==> src/rtl/uart_rx_packer_if.sv <==
// Byte-stream, RX FIFO write and status signals of the UART RX packer.
// The master side is the packer; the slave side is the byte source / FIFO / host.
interface uart_rx_packer_if;
  logic        uart_re_i;
  logic        uart_rxvld_i;
  logic [7:0]  uart_rxdata_i;
  logic        uart_rxerr_i;
  logic        uart_rxfifo_full_i;
  logic        uart_rxfifo_wren_o;
  logic [31:0] uart_rxfifo_data_o;
  logic [2:0]  uart_rxfifo_bcnt_o;
  logic        ovf_flag_o;
  logic [7:0]  err_cnt_o;
  logic        stat_clr_i;

  modport master (
    input  uart_re_i, uart_rxvld_i, uart_rxdata_i, uart_rxerr_i,
           uart_rxfifo_full_i, stat_clr_i,
    output uart_rxfifo_wren_o, uart_rxfifo_data_o, uart_rxfifo_bcnt_o,
           ovf_flag_o, err_cnt_o
  );

  modport slave (
    output uart_re_i, uart_rxvld_i, uart_rxdata_i, uart_rxerr_i,
           uart_rxfifo_full_i, stat_clr_i,
    input  uart_rxfifo_wren_o, uart_rxfifo_data_o, uart_rxfifo_bcnt_o,
           ovf_flag_o, err_cnt_o
  );
endinterface

==> src/rtl/uart_rx_packer.sv <==
// Packs received UART bytes little-endian into 32-bit RX FIFO words, with a
// one-word pending hold while the FIFO is full and an idle-timeout partial flush.
module uart_rx_packer #(
  parameter logic [31:0] TIMEOUT_CYC = 32'd43_400
) (
  input  logic            clk_i,
  input  logic            rst_i,
  uart_rx_packer_if.master bus
);

  logic [31:0] asm_data;
  logic [2:0]  asm_cnt;
  logic [31:0] idle_cnt;
  logic        pend_vld;
  logic [31:0] pend_data;
  logic [2:0]  pend_bcnt;
  logic        ovf_flag;
  logic [7:0]  err_cnt;

  logic        accept;
  logic        err_byte;
  logic        wren;
  logic        pend_free;
  logic        word_done;
  logic        flush;
  logic        ovf_set;
  logic [31:0] full_word;

  function automatic logic [7:0] sat_inc8(input logic [7:0] v);
    return (v == 8'hFF) ? v : v + 8'd1;
  endfunction

  assign accept    = bus.uart_rxvld_i & bus.uart_re_i & ~bus.uart_rxerr_i;
  assign err_byte  = bus.uart_rxvld_i & bus.uart_re_i &  bus.uart_rxerr_i;
  assign wren      = pend_vld & ~bus.uart_rxfifo_full_i;
  // A pend slot being written this cycle may be reloaded on the same edge.
  assign pend_free = ~pend_vld | wren;
  assign word_done = accept & (asm_cnt == 3'd3);
  assign flush     = ~accept & (asm_cnt != 3'd0) & (idle_cnt == TIMEOUT_CYC) & pend_free;
  assign ovf_set   = word_done & ~pend_free;
  assign full_word = {bus.uart_rxdata_i, asm_data[23:0]};

  assign bus.uart_rxfifo_wren_o = wren;
  assign bus.uart_rxfifo_data_o = pend_data;
  assign bus.uart_rxfifo_bcnt_o = pend_bcnt;
  assign bus.ovf_flag_o         = ovf_flag;
  assign bus.err_cnt_o          = err_cnt;

  // Assembly of the partial word and its idle timer.
  always_ff @(posedge clk_i or posedge rst_i) begin
    if (rst_i) begin
      asm_data <= 32'd0;
      asm_cnt  <= 3'd0;
      idle_cnt <= 32'd0;
    end else if (accept) begin
      idle_cnt <= 32'd0;
      if (word_done) begin
        asm_data <= 32'd0;
        asm_cnt  <= 3'd0;
      end else begin
        asm_data[{asm_cnt[1:0], 3'b000} +: 8] <= bus.uart_rxdata_i;
        asm_cnt <= asm_cnt + 3'd1;
      end
    end else if (flush) begin
      asm_data <= 32'd0;
      asm_cnt  <= 3'd0;
      idle_cnt <= 32'd0;
    end else if ((asm_cnt != 3'd0) && (idle_cnt != TIMEOUT_CYC)) begin
      idle_cnt <= idle_cnt + 32'd1;
    end
  end

  // Pending word register feeding the FIFO.
  always_ff @(posedge clk_i or posedge rst_i) begin
    if (rst_i) begin
      pend_vld  <= 1'b0;
      pend_data <= 32'd0;
      pend_bcnt <= 3'd0;
    end else if (word_done && pend_free) begin
      pend_vld  <= 1'b1;
      pend_data <= full_word;
      pend_bcnt <= 3'd4;
    end else if (flush) begin
      pend_vld  <= 1'b1;
      pend_data <= asm_data;
      pend_bcnt <= asm_cnt;
    end else if (wren) begin
      pend_vld  <= 1'b0;
    end
  end

  // Status: a set or increment in the same cycle takes priority over the clear.
  always_ff @(posedge clk_i or posedge rst_i) begin
    if (rst_i) begin
      ovf_flag <= 1'b0;
      err_cnt  <= 8'd0;
    end else begin
      if (ovf_set)             ovf_flag <= 1'b1;
      else if (bus.stat_clr_i) ovf_flag <= 1'b0;
      if (err_byte)            err_cnt  <= sat_inc8(err_cnt);
      else if (bus.stat_clr_i) err_cnt  <= 8'd0;
    end
  end

endmodule

==> src/flat_wrapper.sv <==
// flat-port wrapper written by rule: the top's interface ports become plain ports
module uart_rx_packer_flat 
#(
  parameter logic [31:0] TIMEOUT_CYC = 32'd43_400
)
  (clk_i, rst_i, bus_uart_re_i, bus_uart_rxvld_i, bus_uart_rxdata_i, bus_uart_rxerr_i, bus_uart_rxfifo_full_i, bus_stat_clr_i, bus_uart_rxfifo_wren_o, bus_uart_rxfifo_data_o, bus_uart_rxfifo_bcnt_o, bus_ovf_flag_o, bus_err_cnt_o);
  uart_rx_packer_if bus_i ();
  input  logic clk_i;
  input  logic rst_i;
  input wire logic [$bits(bus_i.uart_re_i)-1:0] bus_uart_re_i;
  input wire logic [$bits(bus_i.uart_rxvld_i)-1:0] bus_uart_rxvld_i;
  input wire logic [$bits(bus_i.uart_rxdata_i)-1:0] bus_uart_rxdata_i;
  input wire logic [$bits(bus_i.uart_rxerr_i)-1:0] bus_uart_rxerr_i;
  input wire logic [$bits(bus_i.uart_rxfifo_full_i)-1:0] bus_uart_rxfifo_full_i;
  input wire logic [$bits(bus_i.stat_clr_i)-1:0] bus_stat_clr_i;
  output wire logic [$bits(bus_i.uart_rxfifo_wren_o)-1:0] bus_uart_rxfifo_wren_o;
  output wire logic [$bits(bus_i.uart_rxfifo_data_o)-1:0] bus_uart_rxfifo_data_o;
  output wire logic [$bits(bus_i.uart_rxfifo_bcnt_o)-1:0] bus_uart_rxfifo_bcnt_o;
  output wire logic [$bits(bus_i.ovf_flag_o)-1:0] bus_ovf_flag_o;
  output wire logic [$bits(bus_i.err_cnt_o)-1:0] bus_err_cnt_o;
  assign bus_i.uart_re_i = bus_uart_re_i;
  assign bus_i.uart_rxvld_i = bus_uart_rxvld_i;
  assign bus_i.uart_rxdata_i = bus_uart_rxdata_i;
  assign bus_i.uart_rxerr_i = bus_uart_rxerr_i;
  assign bus_i.uart_rxfifo_full_i = bus_uart_rxfifo_full_i;
  assign bus_i.stat_clr_i = bus_stat_clr_i;
  assign bus_uart_rxfifo_wren_o = bus_i.uart_rxfifo_wren_o;
  assign bus_uart_rxfifo_data_o = bus_i.uart_rxfifo_data_o;
  assign bus_uart_rxfifo_bcnt_o = bus_i.uart_rxfifo_bcnt_o;
  assign bus_ovf_flag_o = bus_i.ovf_flag_o;
  assign bus_err_cnt_o = bus_i.err_cnt_o;
  uart_rx_packer #(.TIMEOUT_CYC(TIMEOUT_CYC)) u_core (.clk_i(clk_i), .rst_i(rst_i), .bus(bus_i));
endmodule
==> config.mk <==
export PLATFORM = asap7
export DESIGN_NAME = uart_rx_packer_flat
export DESIGN_NICKNAME = d
export VERILOG_FILES = /design/src/rtl/uart_rx_packer_if.sv /design/src/rtl/uart_rx_packer.sv /design/src/flat_wrapper.sv
export SDC_FILE = /design/constraint.sdc
export NUM_CORES = 1
export LEC_CHECK = 0
export BUFFER_PORTS_ARGS = -buffer_cell BUFx2_ASAP7_75t_R
export CORE_UTILIZATION = 60
export CORNER = TC
export DETAILED_ROUTE_END_ITERATION = 8
export GPL_ROUTABILITY_DRIVEN = 0
export GPL_TIMING_DRIVEN = 0
export HOLD_SLACK_MARGIN = 2.0
export PLACE_DENSITY = 0.82
export SKIP_CTS_REPAIR_TIMING = 1
export SLEW_MARGIN = 20
export SYNTH_ARGS = -nofsm -noshare
export SYNTH_HDL_FRONTEND = slang
export SYNTH_SLANG_ARGS = --single-unit
==> constraint.sdc <==
# times in ps, capacitances in fF
create_clock -name clk_i -period 420 [get_ports clk_i]
set_clock_uncertainty 10 [all_clocks]
set_input_delay 42 -clock clk_i [delete_from_list [all_inputs] [get_ports clk_i]]
set_output_delay 42 -clock clk_i [all_outputs]
set_load 10 [all_outputs]
==> impl_summary.txt, run 1 <==
----------------------------------------------------
[Worst setup path]
  Critical-path maximum fanout ... 10
  R2r startpoint ... u_core.idle_cnt[0]
  Largest incremental delay on the critical path ... 61 ps
  Critical Path End Type ... register
  Gate family responsible for the most delay along the worst path ... simple AND/OR/NAND/NOR gates
  Capture point of the worst reg-to-reg path ... u_core.idle_cnt[25]
  Worst EP arrival ... 447 ps
  Worst path bufs/invs ... 2
  Ordered cell list for the critical path ... BUFx3, OR5x1, OR5x1, BUFx6f, OR3x1, OR5x1, XOR2x2, AND2x4
  Worst setup path startpoint ... u_core.idle_cnt[0]
  Cell with the biggest individual delay on the critical path ... DFFASRHQNx1
  Levels on crit path ... 8
  Cell depth of the worst flop-to-flop path ... 8
  Flop-to-flop setup slack ... 15 ps
  Kind of critical path ... reg2reg
  Crit path required time ... 462 ps
  Most frequent CP cell ... OR5x1
  Critical Path Start Type ... register
  Termination of the worst setup path ... u_core.idle_cnt[25]

[Run]
  Max-cap viol count ... 0

[Yosys]
  Number of distinct library cell variants in the gate-level netlist after synthesis ... 33
  Mean instance size in the synthesized netlist ... 0.1437 sq um
  Main combinational cell family by area after synthesis ... compound AO/OA/AOI/OAI gates
  Synth top area share ... 50.34%
  Synth warnings ... 1
  Flops & latches, synth ... 112
  Share of synthesized cell area in full adder, half adder and majority cells ... 0%
  Dominant cell type by area after synthesis ... DFFASRHQNx1
  Fraction of the mapped netlist area in compound gates ... 20.62%
  Area share of xor/xnor cells in the synthesized design ... 1.141%
  Post-synthesis instance total ... 587
  Post-Syn Area ... 84.35 sq um
  Share of synthesized flip-flops with an asynchronous set or reset ... 100.0%
  Dominant cells by area after synthesis ... DFFASRHQNx1 50%, INVx1 5.5%, NAND2x1 4.4%, AO32x1 3.9%, OA21x2 3.4%
  Most instantiated flip-flop cell in the synthesis netlist ... DFFASRHQNx1
  Simple-gate area share of the yosys netlist ... 19.33%
  Sequential cell area fraction in the yosys report ... 50.34%

[Cells and area]
  Number of diodes ... 0
  Area used by multi-input combinational logic ... 34.66 sq um
  Most used cells in the layout excluding fill and tap cells ... 112 x DFFASRHQNx1, 112 x TIEHIx1, 105 x INVx1
  Total area of sequential cells ... 42.46 sq um
  Layout cell share with drive strength beyond 1 ... 25.16%
  Summed area of non-filler cells in the final layout ... 99.90 sq um
  Number of filler cells placed in the layout ... 708
  Fin nets ... 801
  Area growth from synthesis to layout ... 18.44%

[STA]
  Max-slew violations ... 0
  Fmax ... 2.472 GHz
  Shortest clock period the worst path allows after layout ... 404.6 ps
  Setup repair after global routing missed its margin ... no
  Final setup viols ... 0
  Worst slew slack as a fraction of its limit ... 70.27%
  Actual slew at the worst max-slew pin ... 95.13 ps
  Hold violation count in the final report ... 0
  Share of the clock period used by the worst path after layout ... 96.34%

[Run status]
  Outcome ... complete, no violations

[Power]
  Switching share of power ... 45.79%
  Internal ... 552.7 uW
  Total Power ... 1.020 mW
  Leakage ... 68.70 nW
  Combinational share of power ... 47.1%
  Clock network fraction of design power ... 16.9%
  Power share of the sequential group ... 36.0%
  Switching power of the nets ... 466.8 uW
  Maximum resistive drop on vdd ... 5.209 mV
  PwrDens ... 10210 nW/um^2

[CTS]
  Maximum level of the CTS H-tree ... 3
  Clock-pin slew of the registers on the worst-case setup and hold paths ... 31 ps
  Clock buffers created by TritonCTS ... 9
  Maximum buffer depth of the clock tree ... 2
  Clock latency at the later pin of the worst-skew pair ... 68 ps
  Root Buffer Master ... BUFx4
  Clock sinks ... 112
  TritonCTS clock tree ... built

[Placement]
  Port Buffer Count ... 59
  Area after detailed placement ... 96.93 sq um
  Placed wire-length estimate after detailed placement ... 1203 um

[Detailed routing]
  Routed via count divided by cell count ... 6.994
  Overall via count from detail_route ... 6134
  Total M3 wirelength after detailed routing ... 827 um
  Routed len/inst ... 1.843 um
  DRT iter0 DRCs ... 194
  DRC errors left ... 0
  Number of routed nets with antenna violations ... 0
  Total Routed Length ... 1616 um
  M2 Wirelength ... 551 um
  M4 Wirelength ... 187 um
  Drt first pass iters ... 4

[Floorplan]
  Standard-cell rows ... 43
  Number of top-level pins ... 60
  Die outline width ... 13.86 um
  Initial Util ... 61.43%
  Core footprint ... 137.3 sq um
  Die Footprint ... 192.0 sq um
  Die span in y ... 13.86 um

[Global route]
  Number of global-route vias before repair ... 5559
  Wire length of the first global-routing pass ... 2629 um
  Pin count of the biggest net entering global routing ... 49
  Overall Global Routing Usage ... 10.33%
  Residual overflow from global routing ... 0

[Hold path]
  HP Class ... in2reg

----------------------------------------------------
==> power groups by stage <==
stage | sequential (mW) | clock [mW] | combinational [mW]
5_1_grt | 0.372 | 0.182 | 0.497
3_5_place_dp | 0.377 | 0 | 0.477
4_1_cts | 0.368 | 0.173 | 0.478
6_report | 0.368 | 0.172 | 0.480
2_1_floorplan | 0.372 | 0 | 0.390
3_3_place_gp | 0.377 | 0 | 0.470
==> flip-flops by register name (all words and copies together), names as in the netlist <==
| register | cells |
|---|---|
| u_core.bus.uart_rxfifo_bcnt_o | 3 |
| u_core.idle_cnt | 32 |
| u_core.bus.ovf_flag_o | 1 |
| u_core.asm_data | 32 |
| u_core.bus.err_cnt_o | 8 |
| u_core.bus.uart_rxfifo_data_o | 32 |
| u_core.pend_vld | 1 |
| u_core.asm_cnt | 3 |
==> tightest hold or removal path, stage by stage <==
cell and delay, ps:
BUFx2 13, BUFx2 17, BUFx2 20, OAI21x1 9
==> stage by stage <==
step / hold WS [ps] / TNS (ps) / util [%] / worst slack, ps / std cells
after detailed placement: 47.37 / 0 / 70.60 / 22.72 / 845
after global routing: 3.042 / 0 / 72.76 / 8.144 / 877
after floorplan: 28.62 / 0 / - / 41.28 / 698
after global placement: 48.74 / -1782 / 69.93 / -19.84 / 843
after CTS: -31.02 / 0 / 71.91 / 16.89 / 861
final: 4.373 / 0 / 72.76 / 15.39 / 877
==> area by class of cell <==
class                   instances  area share [%]
repair buffers                 77           6.349
well taps                      86           2.510
multi-input cells             335           34.69
clock buffers                  13           1.518
plain buffers                  33           2.554
clock inverters                 3          0.2919
flip-flops and latches        112           42.50
tie cells                     112           4.904
inverters                     106           4.685
==> cells by family (layout without fill, tap and decap cells) <==
group	after synthesis	in the layout
flip-flops	112	112
AO/OA/AOI/OAI	153	153
buffers and inverters	139	232
AND/OR/NAND/NOR	176	176
XOR/XNOR	6	6
other	1	112
==> routing by layer <==
| metal | global-route usage (%) | vias up | share of wire, % |
|---|---|---|---|
| M2 | 23.89 | 3319 | 34 |
| M6 | 0 | 0 | 0 |
| M3 | 21.53 | 470 | 51 |
| M5 | 3.189 | 0 | 3.0 |
| M4 | 2.113 | 58 | 12 |
| M1 | - | 2287 | - |
| M7 | 0 | - | 0 |
==> synth_stat cells (2+ instances only) <==
cell type,instances
DFFASRHQNx1,112
INVx1,106
NAND2x1,42
AO21x1,28
AO32x1,28
OA21x2,28
OR3x1,28
BUFx2,27
OAI21x1,23
AOI21x1,22
NOR2x1,21
AND4x1,18
AND3x1,15
OR4x1,15
OR2x2,13
AND2x2,12
AO22x1,8
OR5x1,8
OA211x2,6
BUFx3,5
AO31x2,3
OAI22x1,3
XNOR2x2,3
XOR2x2,3
AND5x1,2
==> worst min path at each step <==
stage / endpoint / cells after the start / slack (ps) / from
2_1_floorplan: u_core.bus.ovf_flag_o / 1 / 29 / bus_stat_clr_i
3_3_place_gp: u_core.bus.ovf_flag_o / 1 / 49 / u_core.bus.ovf_flag_o
3_5_place_dp: u_core.bus.err_cnt_o[6] / 2 / 47 / rst_i
4_1_cts: u_core.bus.err_cnt_o[6] / 2 / -31 / rst_i
5_1_grt: u_core.bus.ovf_flag_o / 4 / 3 / bus_stat_clr_i
6_report: u_core.bus.ovf_flag_o / 4 / 4 / bus_stat_clr_i
Power figures use the tool's default switching activity.
==> run 2: changes to the inputs <==
- CORE_UTILIZATION: 60 -> 45
- PLACE_DENSITY: 0.82 -> 0.65
==> impl_summary.txt, run 2 (same netlist as run 1, synthesis figures left out) <==
----------------------------------------------------
[Detailed routing]
  DRT iter0 DRCs ... 149 (-23%)
  Number of routed nets with antenna violations ... 0 (unchanged)
  Total Routed Length ... 1706 um (+5.6%)
  DRC errors left ... 0 (unchanged)
  Overall via count from detail_route ... 6079 (-0.90%)
  Drt first pass iters ... 4 (unchanged)
  Routed len/inst ... 1.906 um (+3.4%)
  Routed via count divided by cell count ... 6.792 (-2.9%)

[Cells and area]
  Area growth from synthesis to layout ... 19.69%
  Number of diodes ... 0 (unchanged)
  Layout cell share with drive strength beyond 1 ... 25.53% (+0.38 points)
  Most used cells in the layout excluding fill and tap cells ... 112 x DFFASRHQNx1, 112 x TIEHIx1, 106 x BUFx2
  Fin nets ... 805 (+0.50%)
  Number of standard cells in the layout, taps in and fillers out ... 895 (+2.1%)
  Summed area of non-filler cells in the final layout ... 101.0 sq um (+1.1%)

[Floorplan]
  Standard-cell rows ... 50 (+16%)
  Die span in y ... 15.69 um (+13%)
  Die outline width ... 15.69 um (+13%)
  Initial Util ... 45.73% (-16 points)
  Core footprint ... 184.4 sq um (+34%)
  Die Footprint ... 246.2 sq um (+28%)
  Number of top-level pins ... 60 (unchanged)

[STA]
  Max-slew violations ... 0 (unchanged)
  Worst slew slack as a fraction of its limit ... 71.58% (+1.3 points)
  Hold violation count in the final report ... 0 (unchanged)
  Aggregate negative setup slack ... 0 ps (unchanged)
  Final hold slack ... 5.920 ps (+1.547 ps)
  Setup repair after global routing missed its margin ... no
  Fmax ... 2.478 GHz (+0.28%)
  Shortest clock period the worst path allows after layout ... 403.5 ps (-1.130 ps)
  Actual slew at the worst max-slew pin ... 90.96 ps (-4.174 ps)
  Share of the clock period used by the worst path after layout ... 96.07% (-0.27 points)
  Final setup viols ... 0 (unchanged)

[CTS]
  Clock sinks ... 112 (unchanged)
  Clock buffers created by TritonCTS ... 9 (unchanged)
  Clock latency at the later pin of the worst-skew pair ... 70 ps (about the same)
  Clock-pin slew of the registers on the worst-case setup and hold paths ... 33 ps (about the same)
  TritonCTS clock tree ... built
  Maximum level of the CTS H-tree ... 3 (unchanged)
  Maximum buffer depth of the clock tree ... 2 (unchanged)
  Root Buffer Master ... BUFx4

[Placement]
  Placed wire-length estimate after detailed placement ... 1238 um (+3.0%)
  Cell total after placement ... 859 (+1.7%)
  Area after detailed placement ... 97.22 sq um (+0.30%)
  Port Buffer Count ... 59 (unchanged)

[Worst setup path]
  Cell with the biggest individual delay on the critical path ... DFFASRHQNx1
  Crit path required time ... 463 ps (about the same)
  Critical Path Start Type ... register
  Largest incremental delay on the critical path ... 79 ps (+18 ps)
  Ordered cell list for the critical path ... OR5x1, OR5x1, BUFx6f, OR3x1, OR5x1, XOR2x2, AND2x4
  Critical-path maximum fanout ... 10 (unchanged)
  Worst EP arrival ... 446 ps (about the same)
  R2r startpoint ... u_core.idle_cnt[3]
  Kind of critical path ... reg2reg
  Worst setup path startpoint ... u_core.idle_cnt[3]
  Critical Path End Type ... register
  Flop-to-flop setup slack ... 17 ps (about the same)
  Most frequent CP cell ... OR5x1

[Power]
  Maximum resistive drop on vdd ... 3.172 mV (-39%)
  PwrDens ... 10140 nW/um^2 (-0.63%)
  Leakage ... 68.84 nW (+0.20%)
  Total Power ... 1.024 mW (+0.42%)

[Global route]
  Wire length of the first global-routing pass ... 2711 um (+3.1%)
  Residual overflow from global routing ... 0 (unchanged)
  Overall Global Routing Usage ... 8.465% (-1.9 points)
  Number of global-route vias before repair ... 5424 (-2.4%)
  Pin count of the biggest net entering global routing ... 49 (unchanged)

[Run status]
  Outcome ... complete, no violations

[Run]
  Max-cap viol count ... 0 (unchanged)

[Hold path]
  HP Class ... in2reg
  Worst min-delay path startpoint ... bus_uart_rxdata_i[6]

----------------------------------------------------
-- run 2: layer usage --
metal / vias to the layer above / wire (um) / track usage, %
M1: 2295 / - / -
M3: 353 / 857 / 17.37
M7: - / 0 / 0
M4: 55 / 142 / 2.533
M5: 0 / 41 / 1.733
M2: 3376 / 665 / 19.62
M6: 0 / 0 / 0
-- run 2: path summary, 6_finish.rpt --
check                                                         end  depth (start not counted)
worst min-delay path                          u_core.asm_data[30]                          3
worst max-delay path                          u_core.idle_cnt[25]                          7
max in group asynchronous                 u_core.bus.err_cnt_o[6]                          5
worst min register to register              u_core.bus.ovf_flag_o                          1
min in group asynchronous       u_core.bus.uart_rxfifo_data_o[11]                          4
worst max register to register                u_core.idle_cnt[25]                          7
-- run 2: stage by stage --
stage	utilization (%)	setup WS (ps)
final	54.74	16.52
after CTS	53.94	15.06
after floorplan	-	41.28
after global placement	52.28	-30.07
after global routing	54.74	6.960
after detailed placement	52.71	22.59
-- run 2: worst max-delay path: cells and delay by family, from the launching register on --
| kind | cells | cell delay (ps) |
|---|---|---|
| flops | 1 | 79 |
| xor+xnor | 1 | 36 |
| buf+inv | 1 | 27 |
| simple gates | 5 | 235 |
-- run 2: layout make-up --
class,count,area (sq um)
plain buffers,33,2.552
multi-input cells,335,34.66
flip-flops and latches,112,42.46
repair buffers,81,6.517
fillers,992,83.49
tie cells,112,4.899
well taps,100,2.916
clock inverters,5,1.006
clock buffers,11,1.268
inverters,106,4.680
-- run 2: power breakdown --
part / internal [mW] / switching (mW) / total, mW / leakage, nW
Combinational: 0.151 / 0.329 / 0.481 / 49.1
Clock: 0.0639 / 0.112 / 0.176 / 2.29
Sequential: 0.332 / 0.0355 / 0.367 / 17.5
==> run 3: changes to the inputs <==
- SETUP_SLACK_MARGIN: unset -> 50.0
==> impl_summary.txt, run 3 (same netlist as run 1, synthesis figures left out) <==
----------------------------------------------------
[Run status]
  Outcome ... complete, no violations

[CTS]
  Clock buffers created by TritonCTS ... 9 (unchanged)
  Clock sinks ... 112 (unchanged)
  Clock latency at the later pin of the worst-skew pair ... 69 ps (about the same)
  TritonCTS clock tree ... built
  Clock-pin slew of the registers on the worst-case setup and hold paths ... 31 ps (about the same)
  Root Buffer Master ... BUFx4
  Maximum level of the CTS H-tree ... 3 (unchanged)
  Maximum buffer depth of the clock tree ... 2 (unchanged)

[STA]
  Hold violation count in the final report ... 0 (unchanged)
  Shortest clock period the worst path allows after layout ... 382.0 ps (-21.52 ps)
  Final setup viols ... 0 (unchanged)
  Setup repair after global routing missed its margin ... yes
  Worst slew slack as a fraction of its limit ... 69.34% (-2.2 points)
  PnR worst setup slack ... 38.04 ps (+21.52 ps)
  Fmax ... 2.618 GHz (+5.6%)
  Share of the clock period used by the worst path after layout ... 90.94% (-5.1 points)
  Actual slew at the worst max-slew pin ... 98.11 ps (+7.149 ps)
  Max-slew violations ... 0 (unchanged)

[Floorplan]
  Die outline width ... 15.69 um (unchanged)
  Die Footprint ... 246.2 sq um (unchanged)
  Standard-cell rows ... 50 (unchanged)
  Die span in y ... 15.69 um (unchanged)
  Initial Util ... 45.73% (unchanged)
  Core footprint ... 184.4 sq um (unchanged)
  Number of top-level pins ... 60 (unchanged)

[Power]
  Power share of the sequential group ... 36.1% (+0.2 points)
  Combinational share of power ... 48.7% (+1.8 points)
  Maximum resistive drop on vdd ... 3.240 mV (+2.1%)
  Internal ... 545.4 uW (-0.32%)
  Total Power ... 1.016 mW (-0.77%)
  PwrDens ... 9962 nW/um^2 (-1.8%)
  Switching power of the nets ... 470.5 uW (-1.3%)
  Clock network fraction of design power ... 15.2% (-2.0 points)
  Switching share of power ... 46.31% (-0.24 points)
  Leakage ... 72.62 nW (+5.5%)

[Run]
  Max-cap viol count ... 0 (unchanged)

[Placement]
  Port Buffer Count ... 59 (unchanged)
  Worst slack after detailed placement ... 22.97 ps (+0.3786 ps)
  Placed wire-length estimate after detailed placement ... 1238 um (unchanged)

[Cells and area]
  Number of diodes ... 0 (unchanged)
  Layout cell share with drive strength beyond 1 ... 26.65% (+1.1 points)
  Number of filler cells placed in the layout ... 1025 (+3.3%)
  Most used cells in the layout excluding fill and tap cells ... 112 x DFFASRHQNx1, 112 x TIEHIx1, 105 x INVx1
  Fin nets ... 813 (+0.99%)
  Area growth from synthesis to layout ... 20.92%

[Hold path]
  Worst min-delay path startpoint ... bus_uart_rxdata_i[1]
  Sink of the worst hold path ... u_core.bus.uart_rxfifo_data_o[25]
  HP Class ... in2reg
  Hold path cells ... 4 (+1)

[Worst setup path]
  Critical Path End Type ... register
  Flop-to-flop setup slack ... 38 ps (+22 ps)
  Capture point of the worst reg-to-reg path ... u_core.idle_cnt[29]
  Crit path required time ... 462 ps (about the same)
  Cell depth of the worst flop-to-flop path ... 9 (+2)
  Critical Path Start Type ... register
  Critical-path maximum fanout ... 8 (-2)
  Worst EP arrival ... 424 ps (-23 ps)
  R2r startpoint ... u_core.idle_cnt[9]
  Kind of critical path ... reg2reg

[Detailed routing]
  Total Routed Length ... 1697 um (-0.53%)
  Routed len/inst ... 1.879 um (-1.4%)
  Drt first pass iters ... 3 (-1)
  Routed via count divided by cell count ... 6.784 (-0.12%)
  DRT iter0 DRCs ... 124 (-17%)
  DRC errors left ... 0 (unchanged)
  Overall via count from detail_route ... 6126 (+0.77%)
  Number of routed nets with antenna violations ... 0 (unchanged)

[Global route]
  Residual overflow from global routing ... 0 (unchanged)
  Overall Global Routing Usage ... 8.497% (+0.033 points)
  Wire length of the first global-routing pass ... 2720 um (+0.33%)
  Pin count of the biggest net entering global routing ... 48 (-2.0%)
  Number of global-route vias before repair ... 5454 (+0.55%)

----------------------------------------------------
## run 3: cell types whose count changed in the layout (fill, tap and decap cells not counted), moves of 2 or more
cell | previous run | this run
BUFx3 | 5 | 20
BUFx8 | 2 | 0
INVx3 | 0 | 2
BUFx4f | 0 | 4
CKINVDCx6p67 | 2 | 0
BUFx6f | 1 | 4
BUFx2 | 106 | 94
## run 3: worst max path at each step
stage / start / to / slack [ps] / cells past startpoint
after CTS: u_core.idle_cnt[0] / u_core.idle_cnt[25] / 17 / 8
after detailed placement: u_core.idle_cnt[0] / u_core.idle_cnt[25] / 23 / 8
final: u_core.idle_cnt[9] / u_core.idle_cnt[29] / 38 / 9
after floorplan: u_core.idle_cnt[0] / u_core.idle_cnt[29] / 42 / 8
after global placement: rst_i / u_core.bus.err_cnt_o[0] / -30 / 2
after global routing: u_core.idle_cnt[9] / u_core.idle_cnt[29] / 32 / 9
## run 3: power groups by stage
stage,registers (mW),logic (mW),clock network [mW]
floorplan,0.372,0.390,0
global placement,0.377,0.473,0
detailed placement,0.376,0.480,0
CTS,0.368,0.481,0.158
global route,0.371,0.514,0.167
finish,0.367,0.494,0.155
## run 3: area by class of cell
| class | instances | area, sq um | share of cell area [%] |
|---|---|---|---|
| buffer | 33 | 2.974 | 2.916 |
| tap | 100 | 2.916 | 2.859 |
| sequential | 112 | 42.46 | 41.63 |
| timing repair buffer | 89 | 7.655 | 7.505 |
| tie | 112 | 4.899 | 4.803 |
| clock buffer | 12 | 1.137 | 1.115 |
| clock inverter | 4 | 0.3645 | 0.3574 |
| multi-input combinational | 335 | 34.90 | 34.22 |
| inverter | 106 | 4.680 | 4.589 |
## run 3: stage by stage
stage	std cells	hold WS, ps	instance area [sq um]	util (%)	setup TNS [ps]
floorplan	698	28.62	89.20	-	0
global placement	857	46.62	96.42	52.28	-2657
detailed placement	860	47.55	97.66	52.95	0
CTS	876	-28.21	99.16	53.76	0
global route	903	2.336	102.0	55.30	0
finish	903	7.367	102.0	55.30	0
## run 3: per-layer routing
metal  wire (um)  global-route usage (%)
M7             0                       0
M3           872                   17.45
M5            38                   2.200
M6             0                       0
M2           653                   20.08
M4           132                   1.684
## run 3: critical path, cell delays in order (launching register included)
cell         delay [ps]
DFFASRHQNx1          65
BUFx6f               26
OR3x1                27
BUFx3                25
OR4x1                47
OR4x1                44
BUFx6f               22
OR5x1                46
XOR2x2               34
AND2x2               19
